**src/rtl/display_pkg.sv**
```systemverilog
// Shared widths, beat field layout and FSM state type for the display pixel packer.
package display_pkg;

  localparam int PIX_W  = 24;
  localparam int BEAT_W = 64;

  localparam int P0_LSB = 0;
  localparam int P1_LSB = 32;
  localparam int R_OFF  = 0;
  localparam int G_OFF  = 8;
  localparam int B_OFF  = 16;

  localparam logic [7:0] KEEP_ALL = 8'hFF;

  typedef enum logic [1:0] {
    SEEK_SOF  = 2'd0,
    PACK_EVEN = 2'd1,
    PACK_ODD  = 2'd2
  } pack_state_t;

  // First pixel lands in the low half, second in the high half; bytes 3 and 7 stay zero.
  function automatic logic [BEAT_W-1:0] pack_beat(input logic [PIX_W-1:0] first,
                                                  input logic [PIX_W-1:0] second);
    logic [BEAT_W-1:0] beat;
    beat = '0;
    beat[P0_LSB+R_OFF +: 8] = first[R_OFF +: 8];
    beat[P0_LSB+G_OFF +: 8] = first[G_OFF +: 8];
    beat[P0_LSB+B_OFF +: 8] = first[B_OFF +: 8];
    beat[P1_LSB+R_OFF +: 8] = second[R_OFF +: 8];
    beat[P1_LSB+G_OFF +: 8] = second[G_OFF +: 8];
    beat[P1_LSB+B_OFF +: 8] = second[B_OFF +: 8];
    return beat;
  endfunction

endpackage

```
**src/rtl/display_beat_fifo2.sv**
```systemverilog
// Two-entry register FIFO for packed display beats; slot0 is always the head.
module display_beat_fifo2
  import display_pkg::*;
(
  input  logic              clk,
  input  logic              rst,
  input  logic              wr_valid,
  input  logic [BEAT_W-1:0] wr_data,
  output logic              rd_valid,
  output logic [BEAT_W-1:0] rd_data,
  input  logic              rd_ready,
  output logic [1:0]        count
);

  logic [BEAT_W-1:0] slot0;
  logic [BEAT_W-1:0] slot1;
  logic              rd_fire;
  logic              wr_fire;

  assign rd_valid = (count != 2'd0);
  assign rd_data  = rd_valid ? slot0 : '0;
  assign rd_fire  = rd_valid & rd_ready;
  // A write at full occupancy is only taken when the same cycle frees the head.
  assign wr_fire  = wr_valid & ((count != 2'd2) | rd_fire);

  always_ff @(posedge clk) begin
    if (rst) begin
      count <= 2'd0;
      slot0 <= '0;
      slot1 <= '0;
    end else begin
      case ({wr_fire, rd_fire})
        2'b10: begin
          if (count == 2'd0) slot0 <= wr_data;
          else               slot1 <= wr_data;
          count <= count + 2'd1;
        end
        2'b01: begin
          slot0 <= slot1;
          count <= count - 2'd1;
        end
        2'b11: begin
          if (count == 2'd1) begin
            slot0 <= wr_data;
          end else begin
            slot0 <= slot1;
            slot1 <= wr_data;
          end
        end
        default: ;
      endcase
    end
  end

endmodule

```
**src/rtl/display_pixel_packer.sv**
```systemverilog
// Packs an RGB888 pixel stream into two-pixel display beats, checking line/frame geometry.
// state     | meaning
// SEEK_SOF  | discarding pixels until one carries user (start of frame)
// PACK_EVEN | next pixel opens a pair (or must be SOF right after a frame ends)
// PACK_ODD  | hold register valid; next pixel completes the pair
module display_pixel_packer
  import display_pkg::*;
#(
  parameter int LINE_PIXELS = 640,
  parameter int FRAME_LINES = 480
) (
  input  logic              lvds_slowclk,
  input  logic              rst,
  input  logic [PIX_W-1:0]  s_pix_data,
  input  logic              s_pix_valid,
  input  logic              s_pix_user,
  input  logic              s_pix_last,
  output logic              s_pix_ready,
  output logic [BEAT_W-1:0] display_dma_rdata,
  output logic              display_dma_rvalid,
  output logic [7:0]        display_dma_rkeep,
  input  logic              display_dma_rready,
  output logic              frame_sync_err,
  output logic              line_len_err,
  output logic [31:0]       debug_frame_count,
  output logic [31:0]       debug_drop_count
);

  localparam int X_W = (LINE_PIXELS > 1) ? $clog2(LINE_PIXELS) : 1;
  localparam int Y_W = (FRAME_LINES > 1) ? $clog2(FRAME_LINES) : 1;
  localparam logic [X_W-1:0] X_LAST = X_W'(LINE_PIXELS - 1);
  localparam logic [Y_W-1:0] Y_LAST = Y_W'(FRAME_LINES - 1);

  pack_state_t       state;
  pack_state_t       state_nxt;
  logic [X_W-1:0]    x;
  logic [Y_W-1:0]    y;
  logic [PIX_W-1:0]  hold;
  logic              at_sof;
  logic [1:0]        fifo_count;

  logic              acc;
  logic              x_end;
  logic              eol;
  logic              sof_take;
  logic              miss_sof;
  logic              pix_even;
  logic              pix_odd;
  logic              line_end;
  logic              drop;
  logic              sync_bad;
  logic              beat_wr;
  logic [BEAT_W-1:0] beat_data;

  assign s_pix_ready = ~rst & ((state == SEEK_SOF) | (fifo_count != 2'd2));
  assign acc      = s_pix_valid & s_pix_ready;
  assign x_end    = (x == X_LAST);
  assign eol      = s_pix_last | x_end;
  assign sof_take = acc & s_pix_user;
  assign miss_sof = acc & ~s_pix_user & (state == PACK_EVEN) & at_sof;
  assign pix_even = acc & ~s_pix_user & (state == PACK_EVEN) & ~at_sof;
  assign pix_odd  = acc & ~s_pix_user & (state == PACK_ODD);
  assign line_end = (pix_even | pix_odd) & eol;
  assign drop     = (acc & ~s_pix_user & (state == SEEK_SOF)) | miss_sof;
  // SOF is only legal from SEEK_SOF or directly after a completed frame.
  assign sync_bad = miss_sof |
                    (sof_take & ((state == PACK_ODD) | ((state == PACK_EVEN) & ~at_sof)));

  always_ff @(posedge lvds_slowclk) begin
    if (rst) state <= SEEK_SOF;
    else     state <= state_nxt;
  end

  always_comb begin
    state_nxt = state;
    case (state)
      SEEK_SOF: begin
        if (sof_take) state_nxt = PACK_ODD;
      end
      PACK_EVEN: begin
        if (sof_take || (pix_even && !eol)) state_nxt = PACK_ODD;
        else if (miss_sof)                  state_nxt = SEEK_SOF;
      end
      PACK_ODD: begin
        if (pix_odd) state_nxt = PACK_EVEN;
      end
      default: state_nxt = SEEK_SOF;
    endcase
  end

  always_comb begin
    beat_wr   = 1'b0;
    beat_data = '0;
    if (sof_take && (state == PACK_ODD)) begin
      beat_wr   = 1'b1;
      beat_data = pack_beat(hold, '0);
    end else if (pix_odd) begin
      beat_wr   = 1'b1;
      beat_data = pack_beat(hold, s_pix_data);
    end else if (pix_even && eol) begin
      beat_wr   = 1'b1;
      beat_data = pack_beat(s_pix_data, '0);
    end
  end

  always_ff @(posedge lvds_slowclk) begin
    if (rst) begin
      x                 <= '0;
      y                 <= '0;
      hold              <= '0;
      at_sof            <= 1'b0;
      frame_sync_err    <= 1'b0;
      line_len_err      <= 1'b0;
      debug_frame_count <= '0;
      debug_drop_count  <= '0;
    end else begin
      if (sof_take) begin
        hold   <= s_pix_data;
        x      <= X_W'(1);
        y      <= '0;
        at_sof <= 1'b0;
      end else if (line_end) begin
        x <= '0;
        if (y == Y_LAST) begin
          y                 <= '0;
          at_sof            <= 1'b1;
          debug_frame_count <= debug_frame_count + 32'd1;
        end else begin
          y <= y + Y_W'(1);
        end
      end else if (pix_even | pix_odd) begin
        x <= x + X_W'(1);
        if (pix_even) hold <= s_pix_data;
      end else if (miss_sof) begin
        at_sof <= 1'b0;
      end
      if (drop)     debug_drop_count <= debug_drop_count + 32'd1;
      if (sync_bad) frame_sync_err   <= 1'b1;
      if (line_end && (s_pix_last != x_end)) line_len_err <= 1'b1;
    end
  end

  display_beat_fifo2 u_fifo (
    .clk      (lvds_slowclk),
    .rst      (rst),
    .wr_valid (beat_wr),
    .wr_data  (beat_data),
    .rd_valid (display_dma_rvalid),
    .rd_data  (display_dma_rdata),
    .rd_ready (display_dma_rready),
    .count    (fifo_count)
  );

  assign display_dma_rkeep = display_dma_rvalid ? KEEP_ALL : 8'h00;

endmodule

```
**config.mk**
```make
export PLATFORM = asap7
export DESIGN_NAME = display_pixel_packer
export DESIGN_NICKNAME = d
export VERILOG_FILES = /design/src/rtl/display_pkg.sv /design/src/rtl/display_beat_fifo2.sv /design/src/rtl/display_pixel_packer.sv
export SDC_FILE = /design/constraint.sdc
export NUM_CORES = 1
export LEC_CHECK = 0
export ABC_AREA = 1
export BUFFER_PORTS_ARGS = -buffer_cell BUFx2_ASAP7_75t_R
export CORE_ASPECT_RATIO = 0.6
export CORE_MARGIN = 1
export CORE_UTILIZATION = 60
export CORNER = BC
export CTS_CLUSTER_SIZE = 20
export DETAILED_ROUTE_END_ITERATION = 6
export PLACE_DENSITY = 0.83
export SLEW_MARGIN = 30
export SYNTH_ARGS = -nofsm -noshare
export SYNTH_HDL_FRONTEND = slang
export SYNTH_SLANG_ARGS = --single-unit
```
**constraint.sdc**
```tcl
# times in ps, capacitances in fF
create_clock -name lvds_slowclk -period 300 [get_ports lvds_slowclk]
set_input_delay 45 -clock lvds_slowclk [delete_from_list [all_inputs] [get_ports lvds_slowclk]]
set_output_delay 45 -clock lvds_slowclk [all_outputs]
set_load 2 [all_outputs]
```
**asap7_excerpts/config.mk**
```make
# Some lines of asap7/config.mk
# A value set with ?= is a default, which the design's own settings replace.
export DONT_USE_CELLS          = *x1p*_ASAP7* *xp*_ASAP7*
export DONT_USE_CELLS          += SDF* ICG*
export MIN_ROUTING_LAYER       ?= M2
export MIN_CLK_ROUTING_LAYER   ?= M4
export MAX_ROUTING_LAYER       ?= M7
```
**asap7_excerpts/tech.lef**
```lef
# Some lines of asap7/lef/asap7_tech_1x_201209.lef
LAYER M1
  TYPE ROUTING ;
  DIRECTION VERTICAL ;
  PITCH 0.036 ;
  WIDTH 0.018 ;
END M1
LAYER M2
  TYPE ROUTING ;
  DIRECTION HORIZONTAL ;
  WIDTH 0.018 ;
  PITCH 0.045 0.036 ;
END M2
LAYER M3
  TYPE ROUTING ;
  DIRECTION VERTICAL ;
  PITCH 0.036 ;
  WIDTH 0.018 ;
END M3
LAYER M4
  TYPE ROUTING ;
  DIRECTION HORIZONTAL ;
  PITCH 0.048 ;
  WIDTH 0.024 ;
END M4
LAYER M5
  TYPE ROUTING ;
  DIRECTION VERTICAL ;
  PITCH 0.048 ;
  WIDTH 0.024 ;
END M5
LAYER M6
  TYPE ROUTING ;
  DIRECTION HORIZONTAL ;
  PITCH 0.064 ;
  WIDTH 0.032 ;
END M6
LAYER M7
  TYPE ROUTING ;
  DIRECTION VERTICAL ;
  PITCH 0.064 ;
  WIDTH 0.032 ;
  TYPE ROUTING ;
  DIRECTION VERTICAL ;
END M7
# Some lines of asap7/lef/asap7sc7p5t_28_R_1x_220121a.lef
SITE asap7sc7p5t
  CLASS CORE ;
  SIZE 0.054 BY 0.270 ;
END asap7sc7p5t
```
**asap7_excerpts/setRC.tcl**
```tcl
# Some lines of asap7/setRC.tcl
# kohm/um and fF/um, for estimates until the routed wires are extracted.
set_layer_rc -layer M2 -resistance 4.62311E-02 -capacitance 1.84542E-01
set_layer_rc -layer M3 -resistance 3.63251E-02 -capacitance 1.53955E-01
set_layer_rc -layer M4 -resistance 2.03083E-02 -capacitance 1.89434E-01
set_layer_rc -layer M5 -resistance 1.93005E-02 -capacitance 1.71593E-01
set_layer_rc -layer M6 -resistance 1.18619E-02 -capacitance 1.76146E-01
set_layer_rc -layer M7 -resistance 1.25311E-02 -capacitance 1.47030E-01
set_wire_rc -signal -resistance 3.23151E-02 -capacitance 1.73323E-01
set_wire_rc -clock -resistance 5.13971E-02 -capacitance 1.44549E-01
```
**asap7_excerpts/cells.lib**
```liberty
/* An excerpt, not the whole library; the values are those that the flow read. It holds, for a
   selection of cell families, the type with the most total area after synthesis (run 1). It also
   covers part of the worst setup path after layout (run 1). Delay tables are given for some arcs of
   that path. All files have the units and conditions of the first. Other cells, attributes and
   tables are omitted. */
/* asap7/lib/NLDM/asap7sc7p5t_AO_RVT_FF_nldm_211120.lib.gz */
library (asap7sc7p5t_AO_RVT_FF_nldm_211120) {
  delay_model : table_lookup;
  capacitive_load_unit (1,ff);
  leakage_power_unit : "1pW";
  time_unit : "1ps";
  voltage_unit : "1V";
  nom_temperature : 0;
  nom_voltage : 0.77;
  operating_conditions (PVT_0P77V_0C) {
    process : 1;
    temperature : 0;
    voltage : 0.77;
  }
  cell (AOI21x1_ASAP7_75t_R) {
    area : 0.11664;
    leakage_power () {
      value : 80.7926;
    }
    pin (Y) {
      direction : output;
      function : "(!A1 * !B) + (!A2 * !B)";
    }
    pin (A1) {
      direction : input;
      capacitance : 1.23979;
      rise_capacitance : 1.22328;
      fall_capacitance : 1.23979;
    }
    pin (A2) {
      direction : input;
      capacitance : 1.08977;
      rise_capacitance : 1.08884;
      fall_capacitance : 1.08977;
    }
    pin (B) {
      direction : input;
      capacitance : 1.24162;
      rise_capacitance : 1.24162;
      fall_capacitance : 1.23913;
    }
  }
}
/* asap7/lib/NLDM/asap7sc7p5t_INVBUF_RVT_FF_nldm_220122.lib.gz */
library (asap7sc7p5t_INVBUF_RVT_FF_nldm_211120) {
  lu_table_template (delay_template_7x7_x1) {
    variable_1 : input_net_transition;
    variable_2 : total_output_net_capacitance;
  }
  cell (BUFx6f_ASAP7_75t_R) {
    area : 0.1458;
    pin (Y) {
      direction : output;
      function : "A";
      timing () {
        related_pin : "A";
        timing_sense : positive_unate;
        timing_type : combinational;
        cell_rise (delay_template_7x7_x1) {
          index_1 ("5, 10, 20, 40, 80, 160, 320");
          index_2 ("2.88, 5.76, 11.52, 23.04, 46.08, 92.16, 184.32");
          values ( \
            "11.1796, 12.8783, 15.8158, 21.211, 31.6714, 52.4367, 93.878", \
            "12.7552, 14.4453, 17.3573, 22.7503, 33.1754, 54.0266, 95.4381", \
            "15.2904, 17.0001, 19.9247, 25.3504, 35.7968, 56.5456, 97.9057", \
            "18.7636, 20.5212, 23.5191, 28.9429, 39.4394, 60.216, 101.649", \
            "23.2679, 25.1298, 28.2278, 33.6601, 44.03, 64.9119, 106.453", \
            "28.7549, 30.8306, 34.1025, 39.6278, 50.11, 70.8639, 112.367", \
            "34.8474, 37.2272, 40.9109, 46.8083, 57.3144, 77.7961, 119.399" \
          );
        }
      }
    }
    pin (A) {
      direction : input;
      capacitance : 1.33316;
      rise_capacitance : 1.33316;
      fall_capacitance : 1.32962;
    }
  }
}
/* asap7/lib/NLDM/asap7sc7p5t_OA_RVT_FF_nldm_211120.lib.gz */
library (asap7sc7p5t_OA_RVT_FF_nldm_211120) {
  cell (OA21x2_ASAP7_75t_R) {
    area : 0.10206;
    leakage_power () {
      value : 118.393;
    }
    pin (Y) {
      direction : output;
      function : "(A1 * B) + (A2 * B)";
    }
    pin (A1) {
      direction : input;
      capacitance : 0.618357;
      rise_capacitance : 0.61012;
      fall_capacitance : 0.618357;
    }
    pin (A2) {
      direction : input;
      capacitance : 0.64849;
      rise_capacitance : 0.64849;
      fall_capacitance : 0.648421;
    }
    pin (B) {
      direction : input;
      capacitance : 0.636321;
      rise_capacitance : 0.636321;
      fall_capacitance : 0.629252;
    }
  }
}
/* asap7/lib/NLDM/asap7sc7p5t_SIMPLE_RVT_FF_nldm_211120.lib.gz */
library (asap7sc7p5t_SIMPLE_RVT_FF_nldm_250407) {
  lu_table_template (delay_template_7x7) {
    variable_1 : input_net_transition;
    variable_2 : total_output_net_capacitance;
  }
  cell (AND2x2_ASAP7_75t_R) {
    area : 0.08748;
    pin (Y) {
      direction : output;
      function : "(A * B)";
      timing () {
        related_pin : "A";
        timing_sense : positive_unate;
        timing_type : combinational;
        cell_rise (delay_template_7x7) {
          index_1 ("5, 10, 20, 40, 80, 160, 320");
          index_2 ("1.44, 2.88, 5.76, 11.52, 23.04, 46.08, 92.16");
          values ( \
            "14.6598, 17.17, 21.5001, 29.4075, 44.7369, 75.1888, 135.979", \
            "15.6383, 18.1461, 22.4705, 30.3905, 45.7243, 76.1816, 136.974", \
            "17.3846, 19.9057, 24.2429, 32.1739, 47.51, 77.9639, 138.773", \
            "19.8962, 22.4671, 26.8813, 34.9042, 50.2666, 80.7151, 141.524", \
            "23.2849, 25.939, 30.4172, 38.4643, 53.8928, 84.4278, 145.21", \
            "27.1954, 30.0272, 34.6335, 42.7842, 58.2199, 88.7112, 149.591", \
            "30.6448, 33.8535, 38.8418, 47.1981, 62.8445, 93.355, 154.276" \
          );
        }
      }
    }
    pin (A) {
      direction : input;
      capacitance : 0.565527;
      rise_capacitance : 0.565527;
      fall_capacitance : 0.554236;
    }
    pin (B) {
      direction : input;
      capacitance : 0.577011;
      rise_capacitance : 0.576139;
      fall_capacitance : 0.577011;
    }
  }
  cell (NAND2x1_ASAP7_75t_R) {
    area : 0.08748;
    cell_leakage_power : 73.0228;
    leakage_power () {
      value : 73.0228;
    }
    pin (Y) {
      direction : output;
      function : "(!A) + (!B)";
    }
    pin (A) {
      direction : input;
      capacitance : 1.07898;
      rise_capacitance : 1.07898;
      fall_capacitance : 1.04531;
    }
    pin (B) {
      direction : input;
      capacitance : 1.08055;
      rise_capacitance : 1.07894;
      fall_capacitance : 1.08055;
    }
  }
  cell (NOR2x1_ASAP7_75t_R) {
    area : 0.08748;
    cell_leakage_power : 45.8729;
    leakage_power () {
      value : 45.8729;
    }
    pin (Y) {
      direction : output;
      function : "(!A * !B)";
      timing () {
        related_pin : "B";
        timing_sense : negative_unate;
        timing_type : combinational;
        cell_rise (delay_template_7x7) {
          index_1 ("5, 10, 20, 40, 80, 160, 320");
          index_2 ("0.72, 1.44, 2.88, 5.76, 11.52, 23.04, 46.08");
          values ( \
            "5.97304, 7.93538, 11.7201, 19.1487, 33.8854, 63.3077, 122.093", \
            "7.35075, 9.4301, 13.2457, 20.7021, 35.4657, 64.9064, 123.721", \
            "9.11875, 11.9025, 16.3684, 23.8618, 38.6546, 68.128, 126.977", \
            "11.4874, 15.1058, 20.9371, 30.0901, 45.1159, 74.5354, 133.43", \
            "14.5919, 19.3293, 27.0275, 39.0425, 57.5385, 87.6138, 146.398", \
            "18.7822, 24.9336, 34.8863, 50.7146, 75.1764, 112.421, 172.605", \
            "24.3169, 32.3296, 45.2711, 65.9873, 98.0907, 147.468, 222.148" \
          );
        }
      }
    }
    pin (A) {
      direction : input;
      capacitance : 1.08944;
      rise_capacitance : 1.05275;
      fall_capacitance : 1.08944;
    }
    pin (B) {
      direction : input;
      capacitance : 1.10419;
      rise_capacitance : 1.10419;
      fall_capacitance : 1.10223;
    }
  }
}
/* asap7/lib/NLDM/asap7sc7p5t_SEQ_RVT_FF_nldm_220123.lib */
library (asap7sc7p5t_SEQ_RVT_FF_nldm_220123) {
  cell (DFFHQNx1_ASAP7_75t_R) {
    area : 0.2916;
    leakage_power () {
      value : 150.698;
    }
    pin (QN) {
      direction : output;
      function : "IQN";
    }
    pin (CLK) {
      direction : input;
      capacitance : 0.52201;
      rise_capacitance : 0.517449;
      fall_capacitance : 0.52201;
    }
    pin (D) {
      direction : input;
      capacitance : 0.62135;
      rise_capacitance : 0.62135;
      fall_capacitance : 0.619256;
    }
    ff (IQN,IQNN) {
      clocked_on : "CLK";
      next_state : "!D";
    }
  }
}
```
After elaboration in Yosys (flattened, before gate mapping)
Index checks and enable logic that the tools add are counted.
{"block": "totals", "regBits": 242, "output_inout_bits": 140, "wordCells": 119}
{"block": "classes", "addsub": 6, "eq_ne": 19, "mux": 32, "n_bitwise": 25, "reduce_logical": 24}
{"operator": "2-to-1 mux 64 bit", "n": 5}
{"operator": "case mux 64 bit (3 select lines)", "n": 1}
{"operator": "case mux 64 bit (2 select lines)", "n": 1}
{"operator": "2-to-1 mux 24 bit", "n": 5}
{"operator": "2-to-1 mux 56 bit", "n": 2}
{"operator": "adder 32 x 1 -> 32 bit, second input constant", "n": 2}
{"operator": "AND reduction 3 bit", "n": 5}
{"operator": "bitwise AND 1 bit", "n": 14}
{"operator": "!= test 2 bit, second input constant", "n": 7}
{"operator": "nonzero test 2 bit", "n": 6}
{"operator": "adder 10 x 1 -> 10 bit, second input constant", "n": 1}
{"operator": "equality test 10 bit, second input constant", "n": 1}
{"operator": "2-to-1 mux 1 bit", "n": 10}
{"operator": "adder 9 x 1 -> 9 bit, second input constant", "n": 1}
{"operator": "equality test 9 bit, second input constant", "n": 1}
{"operator": "2-to-1 mux 9 bit", "n": 1}
{"operator": "2-to-1 mux 2 bit", "n": 4}
{"operator": "2-to-1 mux 8 bit", "n": 1}
{"operator": "bitwise OR 1 bit", "n": 7}
{"operator": "equality test 2 x 1 -> 1 bit, second input constant", "n": 3}
{"operator": "equality test 2 bit, second input constant", "n": 3}
{"operator": "case mux 2 bit (3 select lines)", "n": 1}
{"operator": "nonzero test 3 bit", "n": 2}
{"operator": "logical AND 1 bit", "n": 4}
{"operator": "13 further kinds", "n": 18}

Longest topological paths before layout
Gate-level depths: netlist (run 1).
{"block": "depth", "depth_word": 15, "mapped_depth": 14, "ltp_nobuf": 12}

Modules after synthesis
From an unflattened synthesis (run 1), not the netlist that was laid out.
{"block": "unflattened", "hier_cells": 1762, "area_unflattened_um2": 215.361}
{"module": "display_beat_fifo2", "n_inst": 1, "cells_per_inst": 893, "area_each_um2": 114.453, "seq_area_each_um2": 37.908}
{"module": "display_pixel_packer", "n_inst": 1, "cells_per_inst": 869, "area_each_um2": 100.908, "seq_area_each_um2": 32.659}

Least setup slack after synthesis (run 1)
No wires, ideal clock.
{"block": "synth_path", "path_kind": "input to register", "start": "input port rst", "end": "register u_fifo.slot0[43]", "setup_time_ps": 14.8, "t_arrival_ps": 240.1, "setup_slack_ps": 45.1, "cell_stages": 12, "n_path_buf": 3, "path_cell_list": "BUFx3 INVx1 OAI21x1 NOR2x2 NAND2x2 INVx2 AOI21x1 OAI21x1 BUFx6f BUFx4f OAI21x1 AOI21x1"}
{"block": "synth_between", "elab_chain_len": 14}
{"element": "start: declaration", "line_no": "display_pixel_packer.sv:13", "source": "input logic rst,"}
{"element": "NOT 1 bit", "line_no": "display_pixel_packer.sv:55", "source": "assign s_pix_ready = ~rst & ((state == SEEK_SOF) | (fifo_count != 2'd2));"}
{"element": "bitwise AND 1 bit", "line_no": "display_pixel_packer.sv:55"}
{"element": "bitwise AND 1 bit", "line_no": "display_pixel_packer.sv:56", "source": "assign acc = s_pix_valid & s_pix_ready;"}
{"element": "bitwise AND 1 bit", "line_no": "display_pixel_packer.sv:61, display_pixel_packer.sv:62"}
{"element": "bitwise AND 1 bit (2 in series)", "line_no": "display_pixel_packer.sv:61", "source": "assign pix_even = acc & ~s_pix_user & (state == PACK_EVEN) & ~at_sof;"}
{"element": "logical AND 1 bit", "line_no": "display_pixel_packer.sv:100", "source": "end else if (pix_even && eol) begin"}
{"element": "2-to-1 mux 1 bit", "line_no": "display_pixel_packer.sv:100"}
{"element": "2-to-1 mux 1 bit", "line_no": "display_pixel_packer.sv:97", "source": "end else if (pix_odd) begin"}
{"element": "2-to-1 mux 1 bit", "line_no": "display_pixel_packer.sv:94", "source": "if (sof_take && (state == PACK_ODD)) begin"}
{"element": "bitwise AND 1 bit", "line_no": "display_beat_fifo2.sv:24", "source": "assign wr_fire = wr_valid & ((count != 2'd2) | rd_fire);"}
{"element": "equality test 2 bit or equality test 2 x 1 -> 1 bit (tied branches)", "line_no": "display_beat_fifo2.sv:32", "source": "case ({wr_fire, rd_fire})"}
{"element": "!= test 2 x 1 -> 1 bit (no line) or nonzero test 3 bit (tied branches)"}
{"element": "AND reduction 2 bit (no line)"}
{"element": "end signal: assignment", "line_no": "display_beat_fifo2.sv:34", "source": "if (count == 2'd0) slot0 <= wr_data;"}
{"element": "end signal: assignment", "line_no": "display_beat_fifo2.sv:39", "source": "slot0 <= slot1;"}
{"element": "end signal: assignment", "line_no": "display_beat_fifo2.sv:44", "source": "slot0 <= wr_data;"}
{"element": "end: declaration", "line_no": "display_beat_fifo2.sv:15", "source": "logic [BEAT_W-1:0] slot0;"}
Several ways; a longest one is shown, not always the timed one. The select of a mux whose other input is x is not followed.
A chain may end at the register's enable or synchronous reset.

Worst setup path after layout (run 1)
{"block": "layout_path", "start": "register u_fifo.count[1]", "end": "register debug_frame_count[8]"}
{"block": "layout_between", "elab_chain_len": 10}
{"element": "start: declaration", "line_no": "display_beat_fifo2.sv:12", "source": "output logic [1:0] count"}
{"element": "start signal: assignment", "line_no": "display_beat_fifo2.sv:36", "source": "count <= count + 2'd1;"}
{"element": "start signal: assignment", "line_no": "display_beat_fifo2.sv:40", "source": "count <= count - 2'd1;"}
{"element": "!= test 2 bit *", "line_no": "display_pixel_packer.sv:55"}
{"element": "bitwise OR 1 bit *", "line_no": "display_pixel_packer.sv:55"}
{"element": "bitwise AND 1 bit *", "line_no": "display_pixel_packer.sv:55"}
{"element": "bitwise AND 1 bit *", "line_no": "display_pixel_packer.sv:56"}
{"element": "bitwise AND 1 bit", "line_no": "display_pixel_packer.sv:61, display_pixel_packer.sv:62"}
{"element": "bitwise AND 1 bit (2 in series)", "line_no": "display_pixel_packer.sv:61"}
{"element": "bitwise OR 1 bit", "line_no": "display_pixel_packer.sv:63", "source": "assign line_end = (pix_even | pix_odd) & eol;"}
{"element": "bitwise AND 1 bit", "line_no": "display_pixel_packer.sv:63"}
{"element": "AND reduction 3 bit (no line) *"}
{"element": "end signal: assignment", "line_no": "display_pixel_packer.sv:127", "source": "debug_frame_count <= debug_frame_count + 32'd1;"}
{"element": "end: declaration", "line_no": "display_pixel_packer.sv:25", "source": "output logic [31:0] debug_frame_count,"}
Every way passes the cells marked *; elsewhere a longest branch is shown, timed or not.

Cells and area after synthesis (run 1), for the excerpt's cell types
{"lib_cell": "DFFHQNx1", "n": 210, "total_area_um2": 61.236}
{"lib_cell": "AOI21x1", "n": 169, "total_area_um2": 19.712}
{"lib_cell": "NOR2x1", "n": 195, "total_area_um2": 17.059}
{"lib_cell": "NAND2x1", "n": 174, "total_area_um2": 15.222}
{"lib_cell": "OA21x2", "n": 103, "total_area_um2": 10.512}
{"lib_cell": "AND2x2", "n": 44, "total_area_um2": 3.849}
{"lib_cell": "BUFx6f", "n": 8, "total_area_um2": 1.166}
{"lib_cell": "other types (27)", "n": 812, "total_area_um2": 74.241}
{"lib_cell": "all cells", "n": 1715, "total_area_um2": 202.997}

Cell delays on the worst setup path of the routed design (run 1)
With extracted wires. A load is pins plus wire; the timer also models wire resistance, so a delay can differ from the table's value at that load.
{"block": "layout_path_start", "path_kind": "register to register", "launch_clk_at_ps": 64.1}
{"lib_cell": "DFFHQNx2", "pins": "CLK to QN", "edge_in_out": "rise to rise", "input_wire_delay_ps": 0.0, "input_slew_ps": 16.7, "load_fF": 4.81, "cell_delay_ps": 50.2, "t_out_ps": 114.4}
{"lib_cell": "BUFx3", "pins": "A to Y", "edge_in_out": "rise to rise", "input_wire_delay_ps": 1.0, "input_slew_ps": 27.7, "load_fF": 1.21, "cell_delay_ps": 16.9, "t_out_ps": 132.3}
{"lib_cell": "NOR2x1", "pins": "A to Y", "edge_in_out": "rise to fall", "input_wire_delay_ps": 0.1, "input_slew_ps": 6.5, "load_fF": 1.52, "cell_delay_ps": 9.3, "t_out_ps": 141.7}
{"lib_cell": "AOI21x1", "pins": "A2 to Y", "edge_in_out": "fall to rise", "input_wire_delay_ps": 0.2, "input_slew_ps": 11.9, "load_fF": 5.00, "cell_delay_ps": 19.9, "t_out_ps": 161.8}
{"lib_cell": "NAND3x2", "pins": "A to Y", "edge_in_out": "rise to fall", "input_wire_delay_ps": 0.6, "input_slew_ps": 36.0, "load_fF": 8.75, "cell_delay_ps": 20.5, "t_out_ps": 182.9}
{"lib_cell": "NOR2x1", "pins": "B to Y", "edge_in_out": "fall to rise", "input_wire_delay_ps": 0.4, "input_slew_ps": 31.2, "load_fF": 1.50, "cell_delay_ps": 13.9, "t_out_ps": 197.2}
{"lib_cell": "AND2x2", "pins": "A to Y", "edge_in_out": "rise to rise", "input_wire_delay_ps": 0.2, "input_slew_ps": 17.9, "load_fF": 1.58, "cell_delay_ps": 17.2, "t_out_ps": 214.6}
{"lib_cell": "AND2x2", "pins": "A to Y", "edge_in_out": "rise to rise", "input_wire_delay_ps": 0.2, "input_slew_ps": 9.1, "load_fF": 1.60, "cell_delay_ps": 15.7, "t_out_ps": 230.4}
{"lib_cell": "BUFx6f", "pins": "A to Y", "edge_in_out": "rise to rise", "input_wire_delay_ps": 0.2, "input_slew_ps": 9.0, "load_fF": 44.29, "cell_delay_ps": 18.4, "t_out_ps": 249.0}
{"lib_cell": "INVx1", "pins": "A to Y", "edge_in_out": "rise to fall", "input_wire_delay_ps": 29.8, "input_slew_ps": 102.0, "load_fF": 4.80, "cell_delay_ps": 34.0, "t_out_ps": 312.8}
{"lib_cell": "AO21x1", "pins": "B to Y", "edge_in_out": "fall to fall", "input_wire_delay_ps": 0.5, "input_slew_ps": 47.7, "load_fF": 1.39, "cell_delay_ps": 24.4, "t_out_ps": 337.7}
{"lib_cell": "AOI21x1", "pins": "A2 to Y", "edge_in_out": "fall to rise", "input_wire_delay_ps": 0.2, "input_slew_ps": 11.2, "load_fF": 0.80, "cell_delay_ps": 9.2, "t_out_ps": 347.1}
{"block": "layout_path_end", "t_arrival_ps": 347.2, "required_time_ps": 346.3, "setup_slack_ps": -1.0}

==> out/qor.txt, run 1 <==
Num CTS Buffers = 14
Max Freq = 3320 MHz
Share of cells above drive strength 1 = 0.247
Yosys top cell area share = 0.302
Die height = 16.2 µm
Outcome = complete, but fails checks
Internal power = 2190 µW
Most used DFF post-synth = DFFHQNx1
Post-place instance area = 212 µm²
Layout Skew = 7.22 ps
GRT overflow = 0
CTS root buffer = BUFx8
Async SR Flop Fraction = 0
Setup violators final = 2
Detailed Route WL = 4310 µm
Max H-tree Level = 1
GR Util M3 = 0.237
DP HPWL = 3040 µm
Crit. End Element = flip-flop
Vias in the first global route = 13800
Failing checks = negative setup slack
Measured slew at the worst slew-check pin = 186 ps
Core area = 333 µm²
Flop pwr share = 0.384
First-pass GRT wire length = 6850 µm
Yosys top cell by area = DFFHQNx1
Clock share of power = 0.222
CTS sink cnt = 210
CTS tree = done
Hold Slack = 3.03 ps
CTS clk-pin slew, worst paths = 17 ps
Die width = 25.7 µm
Max-slew violation count = 0
Comb power frac = 0.394
Setup ws final = -0.950 ps
Wire per inst = 2.25 µm
Routed vias = 14900
Sum of negative setup slack = -1.24 ps
First-pass DRT Iterations = 4
Iter 0 DRT Violations = 264
Netlist cell types = 34
Post-synthesis cell area = 203 µm²
Sequential element share of the synthesized area = 0.302
Final Net Count = 1845
Die area = 418 µm²
Starting density of the core = 0.610
Design area = 217 µm²
CP arrival = 347 ps
Count of input and output buffers = 153
Crit Path Max Fanout = 36
LEAKAGE = 0.138 µW
VDD IR-drop max = 0.00892 V
Via-to-Cell Ratio = 7.78
Site row count = 52
Hold Path Class = in2reg
M4 Use GR = 0.0279
M2 GRT Util = 0.307
GP Congestion = 0.557
Worst setup SP type = flip-flop
Drt drc = 0
Mapped Cells = 1715
Syn_area_per_cell = 0.118 µm²
Worst relative slew slack = 0.418
Minimum clock period after layout = 301 ps
Crit path required time = 346 ps
Crit share post-route = 1.00
Final hold vios = 0
Final Instance Count excl. Fillers = 1919
Max Cap Viol = 0
WS Path Type = reg2reg
Switch Pwr = 1410 µW
Max clock buf depth = 3
Latest clock arrival within the worst-skew pair = 65 ps
YS warnings = 1
DP Cell Count = 1900
Power Density = 16600 mW/mm²
Synth Register Bits = 210
Switching Share = 0.393
Most Crowded Layer GR = M2
Largest net degree at the start of global routing = 105
Detail Route Antenna Nets = 0
Worst slack at placement = 5.68 ps
Area Overhead vs Synth = 6.87%
IO Pins = 170
GRT Util Overall = 0.122
N_diodes = 0
Top post-synthesis cells by area = DFFHQNx1, AOI21x1, NOR2x1, NAND2x1, AO21x1
## cell usage after synthesis, types with 2 or more instances
library cell	number
BUFx3	16
OR4x1	24
AND3x1	71
BUFx4f	3
OA21x2	103
NOR3x1	19
BUFx6f	8
OR3x1	3
BUFx2	107
NOR2x1	195
INVx2	3
AOI21x1	169
AND4x1	5
OA211x2	24
NAND2x1	174
AOI211x1	8
OAI21x1	87
XOR2x2	38
INVx1	190
AND2x2	44
AO21x1	144
DFFHQNx1	210
OR5x1	6
NAND2x2	3
NOR2x2	3
NAND3x1	49
NAND3x2	2
## routing by layer
layer  routed length [µm]  vias up
M1                      -     5786
M2                   1660     8009
M3                   2010      977
M4                    504      159
M5                    135        0
M6                      0        0
M7                      0        -
## power by group through the flow
stage	registers [µW]	logic (µW)	clock network (µW)
final	1380	1420	800
after global routing	1390	1470	834
after CTS	1390	1390	800
after detailed placement	1420	1390	0
after global placement	1420	1370	0
after floorplan	1400	1240	0
## stage by stage
stage	power (µW)	utilization
2_1_floorplan	2640	-
3_3_place_gp	2790	0.637
3_5_place_dp	2810	0.637
4_1_cts	3580	0.650
5_1_grt	3700	0.652
6_report	3600	0.652
## cells in the final DEF, fill, tap and decap left out, types with 5 or more instances in the layout
cell type,n
OR4x1,24
BUFx2,153
BUFx16f,12
OAI21x1,87
NOR2x1,194
BUFx6f,11
OR5x1,6
NOR3x1,19
AND2x2,43
AOI211x1,8
AND4x1,5
AOI21x1,169
DFFHQNx1,207
AND3x1,71
TIELOx1,16
BUFx3,38
NAND2x1,174
OA211x2,24
AO21x1,144
OA21x2,103
XOR2x2,38
NAND3x1,49
INVx1,188
## area by class of cell
type	instances	area [µm²]
Clock buffer	15	4.37
Clock inverter	1	0.146
Fill cell	1763	116
Inverter	195	8.69
Multi-Input combinational cell	1175	123
Sequential cell	210	61.3
Tap cell	104	3.03
Tie cell	16	0.700
Timing Repair Buffer	203	16.2
## registers in the layout, indices dropped and copies added (netlist names)
signal,count
frame_sync_err,1
state,2
hold,24
u_fifo.slot1,48
line_len_err,1
u_fifo.slot0,48
y,9
debug_drop_count,32
at_sof,1
u_fifo.count,2
debug_frame_count,32
x,10
## worst max-delay path, stage by stage (launching register included)
cell	delay (ps)
DFFHQNx2	50
BUFx3	17
NOR2x1	9
AOI21x1	20
NAND3x2	20
NOR2x1	14
AND2x2	17
AND2x2	16
BUFx6f	18
INVx1	34
AO21x1	24
AOI21x1	9
## cells by family (layout without fill, tap and decap cells)
kind of cell / count (synthesis) / after routing / synth area share
other cells: 1 / 16 / 0.000215
compound gates: 537 / 537 / 0.283
simple gates: 599 / 600 / 0.289
xor+xnor: 38 / 38 / 0.0300
buf+inv: 330 / 414 / 0.0959
flops: 210 / 210 / 0.302
## timing repair
action	in CTS	in global routing
pin swaps	1	1
cloned	0	1
resized for setup	1	9
setup buffers	0	2
hold buffers	0	0
setup endpoints to repair	12	74
## worst paths after layout
check	slack, ps	start	to	cells past startpoint
worst max-delay path	-1	u_fifo.count[1]	debug_frame_count[8]	11
worst min-delay path	3	s_pix_data[7]	hold[7]	2
worst max register to register	-1	u_fifo.count[1]	debug_frame_count[8]	11
worst min register to register	37	y[3]	y[3]	1
No activity file was read; power rests on OpenSTA's default activity.
==> inputs of run 2 (changes only) <==
Settings changed: ABC_AREA 1 to default, CORE_UTILIZATION 60 to 59, PLACE_DENSITY 0.83 to 0.82, SYNTH_HIERARCHICAL from default to 1, SYNTH_MINIMUM_KEEP_SIZE from default to 0.
Clock period 300 ps to 320 ps, I/O delays scaled along.
==> run 2 against run 1 <==
Against the previous run:
- the run now ends clean
- sequential power decreased by 15%
- clock-buffer cell count is 2 higher
- wire length is 16% lower
- design area is 13% lower
- fmax decreased by 5.3%
- core utilization increased by 0.80 points
- critical endpoint is now u_fifo/slot1[7]
- largest cell class unchanged
==> out/qor.txt, run 2 <==
Outcome = finished clean (was complete, but fails checks)
Setup violators final = 0 (was 2)
DP HPWL = 2500 µm (was 3040 µm)
YS warnings = 33 (was 1)
Hold Buf Count CTS = 0 (unchanged)
Crit share post-route = 0.993 (was 1.00)
Most common cell after layout, fill and taps aside = DFFHQNx1 (unchanged)
Share of cells above drive strength 1 = 0.321 (was 0.247)
Area Overhead vs Synth = 8.67% (was 6.87%)
Worst setup SP type = flip-flop (unchanged)
Synthesized-area fraction occupied by adder cells = 0 (unchanged)
Most used DFF post-synth = DFFHQNx1 (unchanged)
Simple-gate share of the synthesized area = 0.260 (was 0.289)
Largest net degree at the start of global routing = 81 (was 105)
Routed length on M4 = 436 µm (was 504 µm)
Routed vias = 12700 (was 14900)
Number of fill cells = 1451 (was 1763)
Yosys top cell area share = 0.406 (was 0.302)
Final Net Count = 1540 (was 1845)
Max-slew violation count = 0 (unchanged)
Largest stage delay, worst path = 44 ps (was 50 ps)
DP Cell Count = 1583 (was 1900)
Wire per inst = 2.26 µm (was 2.25 µm)
Detail Route Antenna Nets = 0 (unchanged)
Core area = 286 µm² (was 333 µm²)
Die area = 369 µm² (was 418 µm²)
Crit. End Element = flip-flop (unchanged)
Final hold vios = 0 (unchanged)
CTS clk-pin slew, worst paths = 14 ps (was 17 ps)
Post-synthesis compound-gate area fraction = 0.200 (was 0.283)
Mapped Cells = 1374 (was 1715)
Reg2Reg Launch Point = x[1] (was u_fifo.count[1])
Critical Path, Cell by Cell = OR3x1 -> OR4x1 -> NAND2x1 -> AND3x2 -> AO21x2 -> INVx2 -> AO211x2 -> BUFx24 -> NAND2x1 -> OA211x2 (was BUFx3 -> NOR2x1 -> AOI21x1 -> NAND3x2 -> NOR2x1 -> AND2x2 -> AND2x2 -> BUFx6f -> INVx1 -> AO21x1 -> AOI21x1)
First-pass DRT Iterations = 4 (unchanged)
N_diodes = 0 (unchanged)
Num CTS Buffers = 16 (was 14)
Latest clock arrival within the worst-skew pair = 66 ps (was 65 ps)
CP arrival = 370 ps (was 347 ps)
Sequential element share of the synthesized area = 0.406 (was 0.302)
Top cells by count, synth = DFFHQNx1, NAND2x1, INVx1 (was DFFHQNx1, NOR2x1, INVx1)
WS Path Type = reg2reg (unchanged)
Starting density of the core = 0.607 (was 0.610)
Worst Setup SP = x[1] (was u_fifo.count[1])
Yosys top cell by area = DFFHQNx1 (unchanged)
Count of input and output buffers = 169 (was 153)
Iter 0 DRT Violations = 481 (was 264)
Count leader, synth = DFFHQNx1 (unchanged)
LEAKAGE = 0.130 µW (was 0.138 µW)
CTS sink cnt = 242 (was 210)
Top post-synthesis cells by area = DFFHQNx1, NAND2x1, OA211x2, AO32x1, AND2x2 (was DFFHQNx1, AOI21x1, NOR2x1, NAND2x1, AO21x1)
First-pass GRT wire length = 5650 µm (was 6850 µm)
Crit Path Max Fanout = 72 (was 36)
GP Congestion = 0.559 (was 0.557)
Final Instance Count excl. Fillers = 1606 (was 1919)
R2R depth = 10 (was 11)
Layout Skew = 7.81 ps (was 7.22 ps)
WL M2 = 1480 µm (was 1660 µm)
Measured slew at the worst slew-check pin = 140 ps (was 186 ps)
Max Cap Viol = 0 (unchanged)
Vias in the first global route = 11300 (was 13800)
Minimum clock period after layout = 318 ps (was 301 ps)
Worst relative slew slack = 0.562 (was 0.418)
Die width = 24.2 µm (was 25.7 µm)
Crit path required time = 372 ps (was 346 ps)
Largest family of logic cells by synthesized area = simple AND/OR/NAND/NOR gates (unchanged)
Commonest non-fill, non-tap cells in the layout = DFFHQNx1, NAND2x1, INVx1, BUFx2, AND2x2 (was DFFHQNx1, NOR2x1, INVx1, NAND2x1, AOI21x1)
Netlist cell types = 34 (unchanged)
Post-synthesis cell area = 174 µm² (was 203 µm²)
Xor-xnor portion of the synthesized cell area = 0.0277 (was 0.0300)
Max clock buf depth = 3 (unchanged)
Detailed Route WL = 3630 µm (was 4310 µm)
Hold Path Origin = s_pix_data[11] (was s_pix_data[7])
VDD IR-drop max = 0.00711 V (was 0.00892 V)
Synth Register Bits = 242 (was 210)
CTS tree = done (unchanged)
Die height = 15.3 µm (was 16.2 µm)
GRT Util Overall = 0.115 (was 0.122)
Pwr Total = 2160 µW (was 3600 µW)
Site row count = 48 (was 52)
Crit path top cell by count = NAND2x1
Via-to-Cell Ratio = 7.94 (was 7.78)
IO Pins = 170 (unchanged)
GRT overflow = 0 (unchanged)
Max Freq = 3150 MHz (was 3320 MHz)
CTS root buffer = BUFx8 (unchanged)
Async SR Flop Fraction = 0 (unchanged)
Drt drc = 0 (unchanged)
Hold Path Class = in2reg (unchanged)
Biggest regs = u_fifo/slot0 x64, u_fifo/slot1 x64 (was u_fifo.slot0 x48, u_fifo.slot1 x48)
Syn_area_per_cell = 0.126 µm² (was 0.118 µm²)
Hold Slack = 5.20 ps (was 3.03 ps)
M3 routed wirelength = 1520 µm (was 2010 µm)
Slowest-stage cell, CP = DFFHQNx1 (was DFFHQNx2)
Hold Path Cell Cnt = 2 (unchanged)
Max H-tree Level = 1 (unchanged)
Power Density = 11400 mW/mm² (was 16600 mW/mm²)
run 2: final cells by class:
cell class                 instances  area (µm²)  share of cell area
tie                               32        1.40             0.00741
inverter                         174        7.65              0.0405
tap                               96        2.80              0.0148
clock inverter                     1       0.408             0.00216
multi-input combinational        842        84.9               0.450
timing repair buffer             202        16.1              0.0852
sequential                       242        70.6               0.374
clock buffer                      17        5.02              0.0266
run 2: cells by family (layout without fill, tap and decap cells):
logic type	Yosys count	after routing
and+or+nand+nor	499	499
AOI/OAI and AO/OA	313	313
buffers and inverters	289	394
DFF	242	242
xor gates and xnor gates	30	30
other	1	32
run 2: path summary, 6_finish.rpt:
check,to,slack [ps]
worst max-delay path,u_fifo/slot1[7],2
worst min-delay path,hold[11],5
worst max register to register,u_fifo/slot1[7],2
worst min register to register,y[3],36
run 2: routing by layer:
metal / up-vias / global-route usage
M3: 886 / 0.197
M7: - / 0
M5: 2 / 0.0356
M2: 6779 / 0.304
M1: 4920 / -
M4: 162 / 0.0287
M6: 0 / 0
run 2: stage by stage:
stage,worst slack [ps],util,area (µm²),TNS (ps)
after floorplan,3.00,-,175,0
after global placement,9.23,0.639,183,0
after detailed placement,7.43,0.639,183,0
after CTS,6.37,0.658,188,0
after global routing,-0.851,0.660,189,-0.851
final,2.28,0.660,189,0
run 2: critical path: cells and delay by family (launching register included):
| family | cells | cell delay, ps |
|---|---|---|
| and+or+nand+nor | 5 | 129 |
| AOI/OAI and AO/OA | 3 | 67 |
| DFF | 1 | 44 |
| buffers and inverters | 2 | 35 |
run 2: where the power goes:
part | switching, µW | total [µW] | internal, µW | leakage (µW)
combinational | 83.7 | 134 | 50.2 | 0.0846
sequential | 9.53 | 1170 | 1160 | 0.0399
clock | 410 | 858 | 448 | 0.00526
run 2: what timing repair did:
item                       4_1_cts  5_1_grt
gates resized for setup          0        1
setup endpoints to repair        0       92
hold endpoints to repair         0        0
setup buffers                    0        5
==> inputs of run 3 (changes only) <==
Settings changed: MAX_ROUTING_LAYER from default to M5.
==> run 3 against run 2 <==
Against the previous run:
- sequential share of layout area fell by 0.26 points
- critical path type is now reg2out
- non-clock buffer count increased by 8
- clock power hardly changed
- clock-buffer cell count unchanged
- core utilization is 0.47 points higher
==> out/qor.txt, run 3 (synthesis results as in run 2) <==
CTS tree = done (unchanged)
Number of fill cells = 1448 (was 1451)
M2 GRT Util = 0.303 (was 0.304)
Crit path required time = 272 ps (was 372 ps)
Max-slew violation count = 0 (unchanged)
Flop pwr share = 0.541 (about the same)
Critical Path, Cell by Cell = BUFx6f -> NAND2x2 -> BUFx10 -> AND2x4 -> BUFx2 (was OR3x1 -> OR4x1 -> NAND2x1 -> AND3x2 -> AO21x2 -> INVx2 -> AO211x2 -> BUFx24 -> NAND2x1 -> OA211x2)
Commonest non-fill, non-tap cells in the layout = DFFHQNx1, NAND2x1, INVx1, BUFx2, OA211x2 (was DFFHQNx1, NAND2x1, INVx1, BUFx2, AND2x2)
Site row count = 48 (unchanged)
M4 Use GR = 0.0340 (was 0.0287)
R2R depth = 9 (was 10)
GRT overflow = 0 (unchanged)
Largest net degree at the start of global routing = 81 (unchanged)
IO Pins = 170 (unchanged)
First-pass DRT Iterations = 4 (unchanged)
Most Crowded Layer GR = M2 (unchanged)
Internal power = 1660 µW (about the same)
WL M2 = 1500 µm (was 1480 µm)
CTS sink cnt = 242 (unchanged)
WS Path Type = reg2out (was reg2reg)
Final Net Count = 1548 (was 1540)
Biggest regs = u_fifo/slot0 x64, u_fifo/slot1 x64 (unchanged)
Worst Hold Endpoint = line_len_err (was hold[11])
Crit. End Element = output port (was flip-flop)
Switching Share = 0.233 (about the same)
Detailed Route WL = 3660 µm (was 3630 µm)
CP arrival = 266 ps (was 370 ps)
Slowest-stage cell, CP = DFFHQNx1 (unchanged)
CTS root buffer = BUFx8 (unchanged)
Routed vias = 12900 (was 12700)
Via-to-Cell Ratio = 7.97 (was 7.94)
DP HPWL = 2520 µm (was 2500 µm)
Hold Path Origin = s_pix_last (was s_pix_data[11])
Iter 0 DRT Violations = 423 (was 481)
DP Cell Count = 1593 (was 1583)
Vias in the first global route = 11300 (about the same)
Max clock buf depth = 3 (unchanged)
GP Congestion = 0.612 (was 0.559)
Power Density = 11400 mW/mm² (about the same)
Max Cap Viol = 0 (unchanged)
Crit Path Max Fanout = 58 (was 72)
Area Overhead vs Synth = 9.44% (was 8.67%)
GRT Util Overall = 0.151 (was 0.115)
Register-to-register setup slack = 9 ps (was 2 ps)
M3 routed wirelength = 1550 µm (was 1520 µm)
Routed length on M4 = 430 µm (was 436 µm)
Measured slew at the worst slew-check pin = 159 ps (was 140 ps)
CTS clk-pin slew, worst paths = 13 ps (was 14 ps)
Hold Buf Count CTS = 0 (unchanged)
Count of input and output buffers = 169 (unchanged)
RSZ-0062 raised after global routing = false
Worst setup SP type = flip-flop (unchanged)
Share of cells above drive strength 1 = 0.324 (was 0.321)
Max H-tree Level = 1 (unchanged)
Most common cell after layout, fill and taps aside = DFFHQNx1 (unchanged)
Drt drc = 0 (unchanged)
Worst R2R End = u_fifo/slot0[47] (was u_fifo/slot1[7])
Latest clock arrival within the worst-skew pair = 65 ps (was 66 ps)
Detail Route Antenna Nets = 0 (unchanged)
Switch Pwr = 505 µW (was 504 µW)
Worst relative slew slack = 0.505 (was 0.562)
Outcome = finished clean (unchanged)
Crit share post-route = 0.983 (was 0.993)
Minimum clock period after layout = 314 ps (was 318 ps)
Starting density of the core = 0.607 (unchanged)
Setup violators final = 0 (unchanged)
Core area = 286 µm² (unchanged)
First-pass GRT wire length = 5690 µm (was 5650 µm)
N_diodes = 0 (unchanged)
Hold Path Class = in2reg (unchanged)
Max Freq = 3180 MHz (was 3150 MHz)
Sum of negative setup slack = 0 ps (unchanged)
LEAKAGE = 0.131 µW (was 0.130 µW)
Die width = 24.2 µm (unchanged)
Wire per inst = 2.27 µm (was 2.26 µm)
Num CTS Buffers = 16 (unchanged)
VDD IR-drop max = 0.00790 V (was 0.00711 V)
Die height = 15.3 µm (unchanged)
Final hold vios = 0 (unchanged)
Die area = 369 µm² (unchanged)
Hold Path Cell Cnt = 3 (was 2)
Largest stage delay, worst path = 42 ps (was 44 ps)
Comb power frac = 0.062 (about the same)
GR Util M3 = 0.200 (was 0.197)
Layout Skew = 6.18 ps (was 7.81 ps)
Pwr Total = 2160 µW (about the same)
Clock share of power = 0.397 (about the same)
Final Instance Count excl. Fillers = 1614 (was 1606)
Fin util = 0.664 (was 0.660)
Reg2Reg Launch Point = x[5] (was x[1])
run 3: layer usage:
metal,vias to the layer above,share of wire
M7,-,0
M6,0,0
M5,0,0.049
M4,160,0.12
M3,953,0.42
M2,6811,0.41
M1,4936,-
run 3: area by class of cell:
type / count / area, µm² / area share
clock inverter: 1 / 0.408 / 0.00215
tap: 96 / 2.80 / 0.0147
multi-input combinational: 842 / 85.6 / 0.450
tie: 32 / 1.40 / 0.00736
inverter: 174 / 7.65 / 0.0402
sequential: 242 / 70.6 / 0.371
timing repair buffer: 210 / 16.8 / 0.0882
clock buffer: 17 / 5.02 / 0.0264
run 3: worst max-delay path: cells and delay by family (launching register included):
kind                   cells  cell delay (ps)
flip-flops                 1               42
buffers and inverters      3               59
AND/OR/NAND/NOR            2               51
run 3: timing repair:
action | CTS | global route
setup buffers | 0 | 3
resized for setup | 0 | 16
setup endpoints to repair | 0 | 21
run 3: worst max path at each step:
stage | from | end | cells after the start
global route | u_fifo/count[0] | display_dma_rdata[39] | 5
CTS | x[5] | u_fifo/slot0[19] | 10
global placement | x[5] | u_fifo/slot0[19] | 10
finish | u_fifo/count[0] | display_dma_rdata[39] | 5
floorplan | rst | u_fifo/slot1[55] | 14
detailed placement | x[5] | u_fifo/slot1[59] | 10
run 3: per-stage QoR:
step                      hold slack [ps]  cell area, µm²  setup slack, ps
after global routing                0.783             190            0.279
final                                2.96             190             5.54
after floorplan                      35.0             175             3.00
after detailed placement             36.5             184             12.4
after global placement               36.5             184             15.4
after CTS                            2.70             189             15.8
run 3: power groups by stage:
stage	sequential (µW)	clock (µW)	combinational [µW]
floorplan	1210	0	115
global placement	1210	0	131
detailed placement	1210	0	132
CTS	1170	860	133
global route	1170	890	141
finish	1170	858	135
